==> config.mk <==
export PLATFORM = asap7
export DESIGN_NAME = axi_wr_arbiter
export DESIGN_NICKNAME = d
export VERILOG_FILES = /design/src/rtl/axi_typedef_pkg.sv /design/src/rtl/rr_arb_sel.sv /design/src/rtl/axi_wr_arbiter.sv
export SDC_FILE = /design/constraint.sdc
export NUM_CORES = 1
export LEC_CHECK = 0
export BUFFER_PORTS_ARGS = -buffer_cell BUFx3_ASAP7_75t_R
export CORE_AREA = 1 1 12.3 12.5
export CORNER = BC
export CTS_BUF_LIST = BUFx2_ASAP7_75t_R
export DETAILED_ROUTE_END_ITERATION = 8
export DIE_AREA = 0 0 13.3 13.5
export HOLD_SLACK_MARGIN = 5.0
export PLACE_DENSITY = 0.69
export SLEW_MARGIN = 0
export SYNTH_ARGS = -nofsm -noshare
export SYNTH_HDL_FRONTEND = slang
export SYNTH_SLANG_ARGS = --single-unit
==> constraint.sdc <==
# times in ps, capacitances in fF
create_clock -name clk -period 120 [get_ports clk]
set_clock_uncertainty 5 [all_clocks]
set_input_delay 6 -clock clk [delete_from_list [all_inputs] [get_ports clk]]
set_output_delay 6 -clock clk [all_outputs]
set_load 2 [all_outputs]
==> src/rtl/axi_typedef_pkg.sv <==
// Shared AXI write-path types for the write arbiter and its sub-blocks.
package axi_typedef_pkg;

    typedef logic [7:0] len_t;
    typedef logic [1:0] resp_t;

    typedef enum logic [1:0] {
        IDLE = 2'd0,
        AW   = 2'd1,
        W    = 2'd2
    } wr_state_t;

endpackage

==> src/rtl/rr_arb_sel.sv <==
// Combinational round-robin pick: first asserted request at or after ptr, wrapping.
module rr_arb_sel #(
    parameter int NUM_REQ = 2,
    parameter int IDX_W   = 1
) (
    input  logic [NUM_REQ-1:0] req,
    input  logic [IDX_W-1:0]   ptr,
    output logic [IDX_W-1:0]   grant,
    output logic               valid
);

    logic [2*NUM_REQ-1:0] dbl;
    logic [NUM_REQ-1:0]   rot;

    // Rotating a doubled copy puts the ptr position at bit 0.
    assign dbl = {req, req};
    assign rot = NUM_REQ'(dbl >> ptr);

    always_comb begin
        int sum;
        // NOTE: every output gets a default before the loop so no path leaves it unassigned (no latch).
        grant = '0;
        valid = 1'b0;
        sum   = 0;
        for (int i = 0; i < NUM_REQ; i++) begin
            if (!valid && rot[i]) begin
                valid = 1'b1;
                sum   = int'(ptr) + i;
                if (sum >= NUM_REQ) begin
                    sum = sum - NUM_REQ;
                end
                grant = IDX_W'(sum);
            end
        end
    end

endmodule

==> src/rtl/axi_wr_arbiter.sv <==
// N-to-1 AXI write arbiter: round-robin AW grant held through the W burst,
// master index prepended to the downstream ID, B routed back by that index.
module axi_wr_arbiter
    import axi_typedef_pkg::*;
#(
    parameter int NUM_MST        = 2,
    parameter int AXI_ID_WIDTH   = 4,
    parameter int AXI_ADDR_WIDTH = 32,
    parameter int AXI_DATA_WIDTH = 64,
    localparam int IDX_W  = (NUM_MST > 1) ? $clog2(NUM_MST) : 1,
    localparam int STRB_W = AXI_DATA_WIDTH / 8,
    localparam int M_ID_W = AXI_ID_WIDTH + IDX_W
) (
    input  logic                                      clk,
    input  logic                                      rst,

    input  logic [NUM_MST-1:0][AXI_ID_WIDTH-1:0]      s_aw_id,
    input  logic [NUM_MST-1:0][AXI_ADDR_WIDTH-1:0]    s_aw_addr,
    input  len_t [NUM_MST-1:0]                        s_aw_len,
    input  logic [NUM_MST-1:0]                        s_aw_valid,
    output logic [NUM_MST-1:0]                        s_aw_ready,

    input  logic [NUM_MST-1:0][AXI_DATA_WIDTH-1:0]    s_w_data,
    input  logic [NUM_MST-1:0][STRB_W-1:0]            s_w_strb,
    input  logic [NUM_MST-1:0]                        s_w_last,
    input  logic [NUM_MST-1:0]                        s_w_valid,
    output logic [NUM_MST-1:0]                        s_w_ready,

    output logic [AXI_ID_WIDTH-1:0]                   s_b_id,
    output resp_t                                     s_b_resp,
    output logic [NUM_MST-1:0]                        s_b_valid,
    input  logic [NUM_MST-1:0]                        s_b_ready,

    output logic [M_ID_W-1:0]                         m_aw_id,
    output logic [AXI_ADDR_WIDTH-1:0]                 m_aw_addr,
    output len_t                                      m_aw_len,
    output logic                                      m_aw_valid,
    input  logic                                      m_aw_ready,

    output logic [AXI_DATA_WIDTH-1:0]                 m_w_data,
    output logic [STRB_W-1:0]                         m_w_strb,
    output logic                                      m_w_last,
    output logic                                      m_w_valid,
    input  logic                                      m_w_ready,

    input  logic [M_ID_W-1:0]                         m_b_id,
    input  resp_t                                     m_b_resp,
    input  logic                                      m_b_valid,
    output logic                                      m_b_ready
);

    wr_state_t        state_q, state_d;
    logic [IDX_W-1:0] grant_q, grant_d;
    logic [IDX_W-1:0] rr_ptr_q, rr_ptr_d;
    logic [IDX_W-1:0] sel_grant;
    logic             sel_valid;
    logic [IDX_W-1:0] b_idx;

    rr_arb_sel #(
        .NUM_REQ (NUM_MST),
        .IDX_W   (IDX_W)
    ) u_sel (
        .req   (s_aw_valid),
        .ptr   (rr_ptr_q),
        .grant (sel_grant),
        .valid (sel_valid)
    );

    always_ff @(posedge clk or posedge rst) begin
        if (rst) begin
            state_q  <= IDLE;
            grant_q  <= '0;
            rr_ptr_q <= '0;
        end else begin
            // NOTE: registers update with non-blocking assignments so every flop samples pre-edge values.
            state_q  <= state_d;
            grant_q  <= grant_d;
            rr_ptr_q <= rr_ptr_d;
        end
    end

    // Payload muxes follow the registered grant; it cannot move until the W-last handshake.
    assign m_aw_id   = {grant_q, s_aw_id[grant_q]};
    assign m_aw_addr = s_aw_addr[grant_q];
    assign m_aw_len  = s_aw_len[grant_q];
    assign m_w_data  = s_w_data[grant_q];
    assign m_w_strb  = s_w_strb[grant_q];
    assign m_w_last  = s_w_last[grant_q];

    always_comb begin
        state_d    = state_q;
        grant_d    = grant_q;
        rr_ptr_d   = rr_ptr_q;
        m_aw_valid = 1'b0;
        m_w_valid  = 1'b0;
        s_aw_ready = '0;
        s_w_ready  = '0;

        case (state_q)
            IDLE: begin
                if (sel_valid) begin
                    grant_d = sel_grant;
                    state_d = AW;
                end
            end
            AW: begin
                m_aw_valid          = 1'b1;
                s_aw_ready[grant_q] = m_aw_ready;
                if (m_aw_ready) begin
                    state_d = W;
                end
            end
            W: begin
                m_w_valid          = s_w_valid[grant_q];
                s_w_ready[grant_q] = m_w_ready;
                if (s_w_valid[grant_q] && m_w_ready && s_w_last[grant_q]) begin
                    rr_ptr_d = (grant_q == IDX_W'(NUM_MST - 1)) ? '0 : grant_q + 1'b1;
                    state_d  = IDLE;
                end
            end
            default: state_d = IDLE;
        endcase
    end

    // B return path is stateless; an out-of-range index is swallowed so the slave never stalls.
    assign b_idx    = m_b_id[AXI_ID_WIDTH +: IDX_W];
    assign s_b_id   = m_b_id[AXI_ID_WIDTH-1:0];
    assign s_b_resp = m_b_resp;

    always_comb begin
        s_b_valid = '0;
        m_b_ready = 1'b0;
        if (!rst) begin
            if (int'(b_idx) < NUM_MST) begin
                s_b_valid[b_idx] = m_b_valid;
                m_b_ready        = s_b_ready[b_idx];
            end else begin
                m_b_ready = 1'b1;
            end
        end
    end

endmodule
==> summary.md, run 1 <==
| Metric | Value |
|---|---|
| Die height | `about 14 µm` |
| DP Wirelength | `1370 µm` |
| Hold Crit Class | `primary input to output port` |
| GRT Total Usage | `under 10%` |
| NumNets Final | `944` |
| Sequential share of power | `2.3%` |
| Area of the mapped netlist | `between 20 and 30 µm²` |
| Count leader, synth | `AND2x2` |
| # diodes | `0` |
| Period utilization | `149%` |
| CTS tree | `built` |
| Relative slew slack | `a little under nine tenths` |
| Reg2reg path depth | `5` |
| Setup ws final | `-58.8 ps` |
| Failing checks | `setup timing` |
| RSZ-0062 raised after global routing | `true` |
| Post-synth ARST share | `100%` |
| Crit start category | `flop` |
| Area of the die | `180 µm²` |
| DP Worst Slack | `-29.9 ps` |
| Placeable core region | `127 µm²` |
| CTS Buffer Depth | `2` |
| Final Max Slew Viols | `0` |
| Area Growth Syn to Fin | `139%` |
| Total placed cells including tap cells | `755` |
| H-tree lvl count | `1` |
| Clock transition at the registers of the reported paths | `7 ps` |
| WL/cell | `2.09 µm` |
| Sink Count | `4` |
| Pin count of the biggest net entering global routing | `32` |
| Share of cells above drive strength 1 | `78.0%` |
| Synth cell types | `20` |
| Top FF cell, synth | `DFFASRHQNx1` |
| Grt total ovfl | `0` |
| Cell-internal power | `about 2.4 mW` |
| WS Path Type | `flop to output port` |
| Max-capacitance violation count | `0` |
| Synth area leader | `AND2x2` |
| WP data arrival | `around 170 ps` |
| Status | `finished with violations` |
| DRT Wirelength | `1620 µm` |
| Worst Tran Pin Value | `around 44 ps` |
| M3 routed WL | `670 µm` |
| Fmax achieved | `about 5600 MHz` |
| Ys Warns | `1` |
| Number of global-route vias before repair | `4,626` |
| Critical path capture point type | `output port` |
| WL M2 | `between 400 and 500 µm` |
| Synth top area share | `38.5%` |
| Clk Latency, worst-skew pair | `~26 ps` |
| Starting Density | `22.1%` |
| Worst hold path depth | `0` |
| Req. time, crit path | `109 ps` |
| Most frequent cells after synthesis | `AND2x2, AO21x1, BUFx2` |
| Pwr Density | `58,400 nW/µm²` |
| Final Hold Fails | `0` |
| Die Wd | `13.3 µm` |
| Maximum vdd drop | `25.1 mV` |
| Fin cells | `approximately 770` |
| Leakage | `51.2 nW` |
| Initial drt markers | `38` |
| Seq/Total Area, Yosys | `~5.4%` |
| Clock Power Share | `1.4%` |
| Rows | `42` |
| FF+latch count, synth | `4` |
| ANT nets after route | `0` |
| Mapped Cells | `313` |
| First-pass GRT wire length | `2280 µm` |
| Via count | `4,657` |
| RePlAce Congestion | `0.585` |
| Clock Tree Root | `BUFx2` |
| Pre-antenna DRT Iters | `2` |
| Worst Path Max Fanout | `15` |
| DR WL M4 | `289 µm` |
| Sw Ratio | `39.5%` |
| Worst Hold Slack | `7.04 ps` |
| Port bufs | `372` |
| Endpoints failing setup | `between 100 and 150` |
| Top Ports | `around 390` |
| Post-layout min period | `179 ps` |
| Routed vias/inst | `6.02` |
| NetSw | `1.56 mW` |
| Overall power | `3.94 mW` |
| Fin Setup TNS | `-6774 ps` |
| CTS Buf Count | `3` |
| Post-Syn Area per Cell | `0.0900 µm²` |
| Logic pwr share | `between 90% and 100%` |
| DRC errors left | `0` |
| Top post-synthesis cells by area | `AND2x2, AO21x1, BUFx2` |
[area by class of cell]
| type | count | area [µm²] |
|---|---|---|
| Tie cell | 4 | 0.175 |
| Timing Repair inverter | 1 | 0.0875 |
| Fill cell | 680 | 59.9 |
| Multi-Input combinational cell | 264 | 25.0 |
| Sequential cell | 4 | 1.52 |
| Clock buffer | 3 | 0.219 |
| Timing Repair Buffer | 404 | 37.4 |
| Inverter | 10 | 0.554 |
| Tap cell | 84 | 2.45 |
[cell usage in the layout, fill, tap and decap left out, types with 3 or more instances in the layout]
master	Yosys	final
BUFx4f	1	6
DFFASRHQNx1	4	4
BUFx6f	2	10
AO21x1	120	120
BUFx12f	0	8
AND3x1	9	9
BUFx3	9	376
TIEHIx1	1	4
INVx1	9	8
OR3x1	3	3
AND2x2	124	96
BUFx2	22	7
AND2x4	0	28
[repair_timing]
action	4_1_cts	5_1_grt
setup buffers	2	3
setup endpoints to repair	128	128
gates resized for setup	12	48
hold endpoints to repair	7	0
pin swaps	1	26
hold buffers	4	0
gates cloned	0	7
[power groups by stage]
| stage | clock network [mW] | registers [mW] | logic [mW] |
|---|---|---|---|
| 2_1_floorplan | 0 | 0.0957 | 2.09 |
| 3_3_place_gp | 0 | 0.0906 | 3.33 |
| 3_5_place_dp | 0 | 0.0908 | 3.34 |
| 4_1_cts | 0.0548 | 0.0884 | 3.46 |
| 5_1_grt | 0.0571 | 0.0927 | 3.93 |
| 6_report | 0.0542 | 0.0913 | 3.80 |
[path summary, 6_finish.rpt]
| path | slack (ps) | startpoint | endpoint |
|---|---|---|---|
| max in group asynchronous | 91 | rst | state_q[1] |
| min reg2reg | 53 | rr_ptr_q | rr_ptr_q |
| min | 7 | m_b_id[0] | s_b_id[0] |
| max reg2reg | -25 | grant_q | state_q[1] |
| max | -59 | grant_q | m_w_strb[5] |
| min in group asynchronous | 9 | rst | grant_q |
[metal layers]
metal / track usage (%) / share of wire, % / vias to the layer above
M7: 0 / 0 / -
M6: 0.0352 / 0 / 0
M5: 4.62 / 10 / 4
M4: 7.68 / 18 / 180
M3: 18.0 / 41 / 509
M2: 18.3 / 31 / 2175
M1: - / - / 1789
[logic make-up after synthesis]
family	after synthesis	synth area share, %
AO/OA/AOI/OAI	124	39.3
buffers and inverters	44	11.6
flip-flops	4	5.38
other	1	0.155
AND/OR/NAND/NOR	140	43.6
[per-stage QoR]
| step | utilization (%) | instance area, µm² |
|---|---|---|
| floorplan | - | 29.1 |
| global route | 52.9 | 67.4 |
| CTS | 50.1 | 63.8 |
| finish | 52.9 | 67.4 |
| global placement | 49.0 | 62.5 |
| detailed placement | 49.0 | 62.5 |
[critical path, cell delays in order, from the launching register on]
cell	delay [ps]
DFFASRHQNx1	47
BUFx6f	22
BUFx6f	17
AND2x2	18
AO21x1	18
BUFx3	15
[state kept, by name (all words and copies together) (netlist names)]
signal,cells
state_q,2
grant_q,1
rr_ptr_q,1
No activity file was read; power rests on OpenSTA's default activity.
==> run 2: changes to the inputs <==
--- a/config.mk
+++ b/config.mk
@@ -6,5 +6,5 @@
 export NUM_CORES = 1
 export LEC_CHECK = 0
-export BUFFER_PORTS_ARGS = -buffer_cell BUFx3_ASAP7_75t_R
+export BUFFER_PORTS_ARGS = -buffer_cell BUFx2_ASAP7_75t_R
 export CORE_AREA = 1 1 12.3 12.5
 export CORNER = BC
==> constraint.sdc (replaced) <==
# times in ps, capacitances in fF
create_clock -name clk -period 150 [get_ports clk]
set_clock_uncertainty 5 [all_clocks]
set_input_delay 7.5 -clock clk [delete_from_list [all_inputs] [get_ports clk]]
set_output_delay 7.5 -clock clk [all_outputs]
set_load 1 [all_outputs]
==> summary.md, run 2 (synthesis gave the netlist of run 1 again) <==
| Metric | Value |
|---|---|
| Grt total ovfl | `0` |
| Commonest non-fill, non-tap cell in the layout | `BUFx2` |
| GRT busiest layer | `M3` |
| Worst Path Max Fanout | `7` |
| Hold Crit Class | `primary input to flop` |
| WL M2 | `474 µm` |
| CTS Buf Count | `3` |
| Clk Latency, worst-skew pair | `between 20 and 30 ps` |
| Final Max Slew Viols | `0` |
| DRT Wirelength | `1570 µm` |
| Maximum vdd drop | `18.0 mV` |
| Sink Count | `4` |
| DR WL M4 | `298 µm` |
| # diodes | `0` |
| RSZ-0062 raised after global routing | `true` |
| Leakage | `45.5 nW` |
| NumNets Final | `between 900 and 1k` |
| Req. time, crit path | `138 ps` |
| Biggest regs | `state_q: 2 flops, grant_q: 1 flops, rr_ptr_q: 1 flops` |
| Worst Hold Slack | `6.58 ps` |
| WS Path Type | `flop to output port` |
| Period utilization | `121%` |
| Number of global-route vias before repair | `around 4.6k` |
| GRT Total Usage | `9.67%` |
| Worst r2r src | `grant_q` |
| Starting Density | `22.1%` |
| Area Growth Syn to Fin | `126%` |
| Port bufs | `372` |
| Rows | `42` |
| H-tree lvl count | `1` |
| Final Hold Fails | `0` |
| GR Util M3 | `18.1%` |
| Worst reg2reg endpoint | `rr_ptr_q` |
| M3 routed WL | `about 640 µm` |
| Largest Register | `state_q` |
| DP Wirelength | `approximately 1300 µm` |
| Crit start category | `flop` |
| WL/cell | `2.04 µm` |
| CTS tree | `built` |
| Commonest non-fill, non-tap cells in the layout | `BUFx2, AO21x1, AND2x2, BUFx3, AND2x4` |
| First-pass GRT wire length | `2270 µm` |
| Max-capacitance violation count | `0` |
| Fin Setup TNS | `-3320 ps` |
| Top Ports | `385` |
| Pwr Density | `45,700 nW/µm²` |
| Pre-antenna DRT Iters | `4` |
| Routed vias/inst | `5.97` |
| Fmax achieved | `5510 MHz` |
| GR Util M2 | `17.9%` |
| WP data arrival | `169 ps` |
| Setup ws final | `-31.6 ps` |
| Placeable core region | `127 µm²` |
| Failing checks | `setup timing` |
| Share of cells above drive strength 1 | `~78%` |
| Global Route M4 Usage | `6.73%` |
| Endpoints failing setup | `~130` |
| RePlAce Congestion | `between 0.5 and 0.6` |
| R2R Setup Slk | `-26 ps` |
| Die height | `13.5 µm` |
| CP Capture Point | `m_w_valid` |
| Overall power | `2.91 mW` |
| Number of fill cells | `650` |
| Clock Tree Root | `BUFx2` |
| Crit path from | `grant_q` |
| Finished Core Util | `50.0%` |
| Reg2reg path depth | `6` |
| Status | `finished with violations` |
| Initial drt markers | `between 50 and 60` |
| CTS Buffer Depth | `2` |
| Die Wd | `around 13 µm` |
| Clock transition at the registers of the reported paths | `roughly 7.4 ps` |
| Area of the die | `180 µm²` |
| ANT nets after route | `0` |
| Relative slew slack | `87.5%` |
| DRC errors left | `0` |
| Post-layout min period | `roughly 180 ps` |
| Worst Tran Pin Value | `40.1 ps` |
| Via count | `4,607` |
| Pin count of the biggest net entering global routing | `28` |
| Max reg flops | `2` |
| Critical path capture point type | `output port` |
[run 2: worst min path at each step]
stage               from   endpoint  slack [ps]  depth (start not counted)
2_1_floorplan        rst    grant_q         0.1                          1
3_3_place_gp   m_b_id[1]  s_b_id[1]          10                          0
3_5_place_dp   m_b_id[1]  s_b_id[1]          10                          0
4_1_cts        m_w_ready   rr_ptr_q           6                          3
5_1_grt        m_w_ready   rr_ptr_q           6                          3
6_report       m_w_ready   rr_ptr_q           7                          3
[run 2: routing by layer]
layer	vias to the layer above	share of wire, %
M7	-	0
M6	0	0.19
M5	2	10
M4	185	19
M3	500	41
M2	2135	30
M1	1785	-
[run 2: what timing repair did]
| action | CTS | global route |
|---|---|---|
| endpoints found under the setup margin | 120 | 125 |
| hold endpoints to repair | 5 | 0 |
| pin swaps | 39 | 34 |
| resized for setup | 84 | 55 |
| hold buffers | 3 | 0 |
| cloned | 8 | 3 |
| setup buffers | 6 | 0 |
[run 2: final cells by class]
cell class | count | area (µm²) | area share [%]
Timing Repair Buffer | 402 | 34.0 | 53.4
Inverter | 10 | 0.539 | 0.848
Timing Repair inverter | 1 | 0.0875 | 0.137
Clock buffer | 3 | 0.219 | 0.344
Multi-Input combinational cell | 264 | 24.7 | 38.8
Tie cell | 4 | 0.175 | 0.275
Tap cell | 84 | 2.45 | 3.85
Sequential cell | 4 | 1.52 | 2.38
[run 2: critical path: stages (launching register included)]
cell and delay [ps]:
DFFASRHQNx1 48, BUFx6f 24, BUFx12f 16, AND2x4 13, AO21x1 15, AND2x2 14
BUFx3 13
[run 2: per-stage QoR]
stage / instance area [µm²] / cells / worst slack, ps
2_1_floorplan: 28.3 / 316 / 16.3
3_3_place_gp: 56.7 / 749 / -6.52
3_5_place_dp: 56.7 / 749 / -9.52
4_1_cts: 61.1 / 769 / -31.5
5_1_grt: 63.6 / 772 / -36.6
6_report: 63.6 / 772 / -31.6
[run 2: power breakdown]
part	total, mW	internal [mW]	leakage (nW)	switching [mW]
logic	2.80	1.77	45.0	1.03
registers	0.0689	0.0577	0.444	0.0113
clock network	0.0428	0.0263	0.130	0.0165
total	2.91	1.85	45.5	1.06
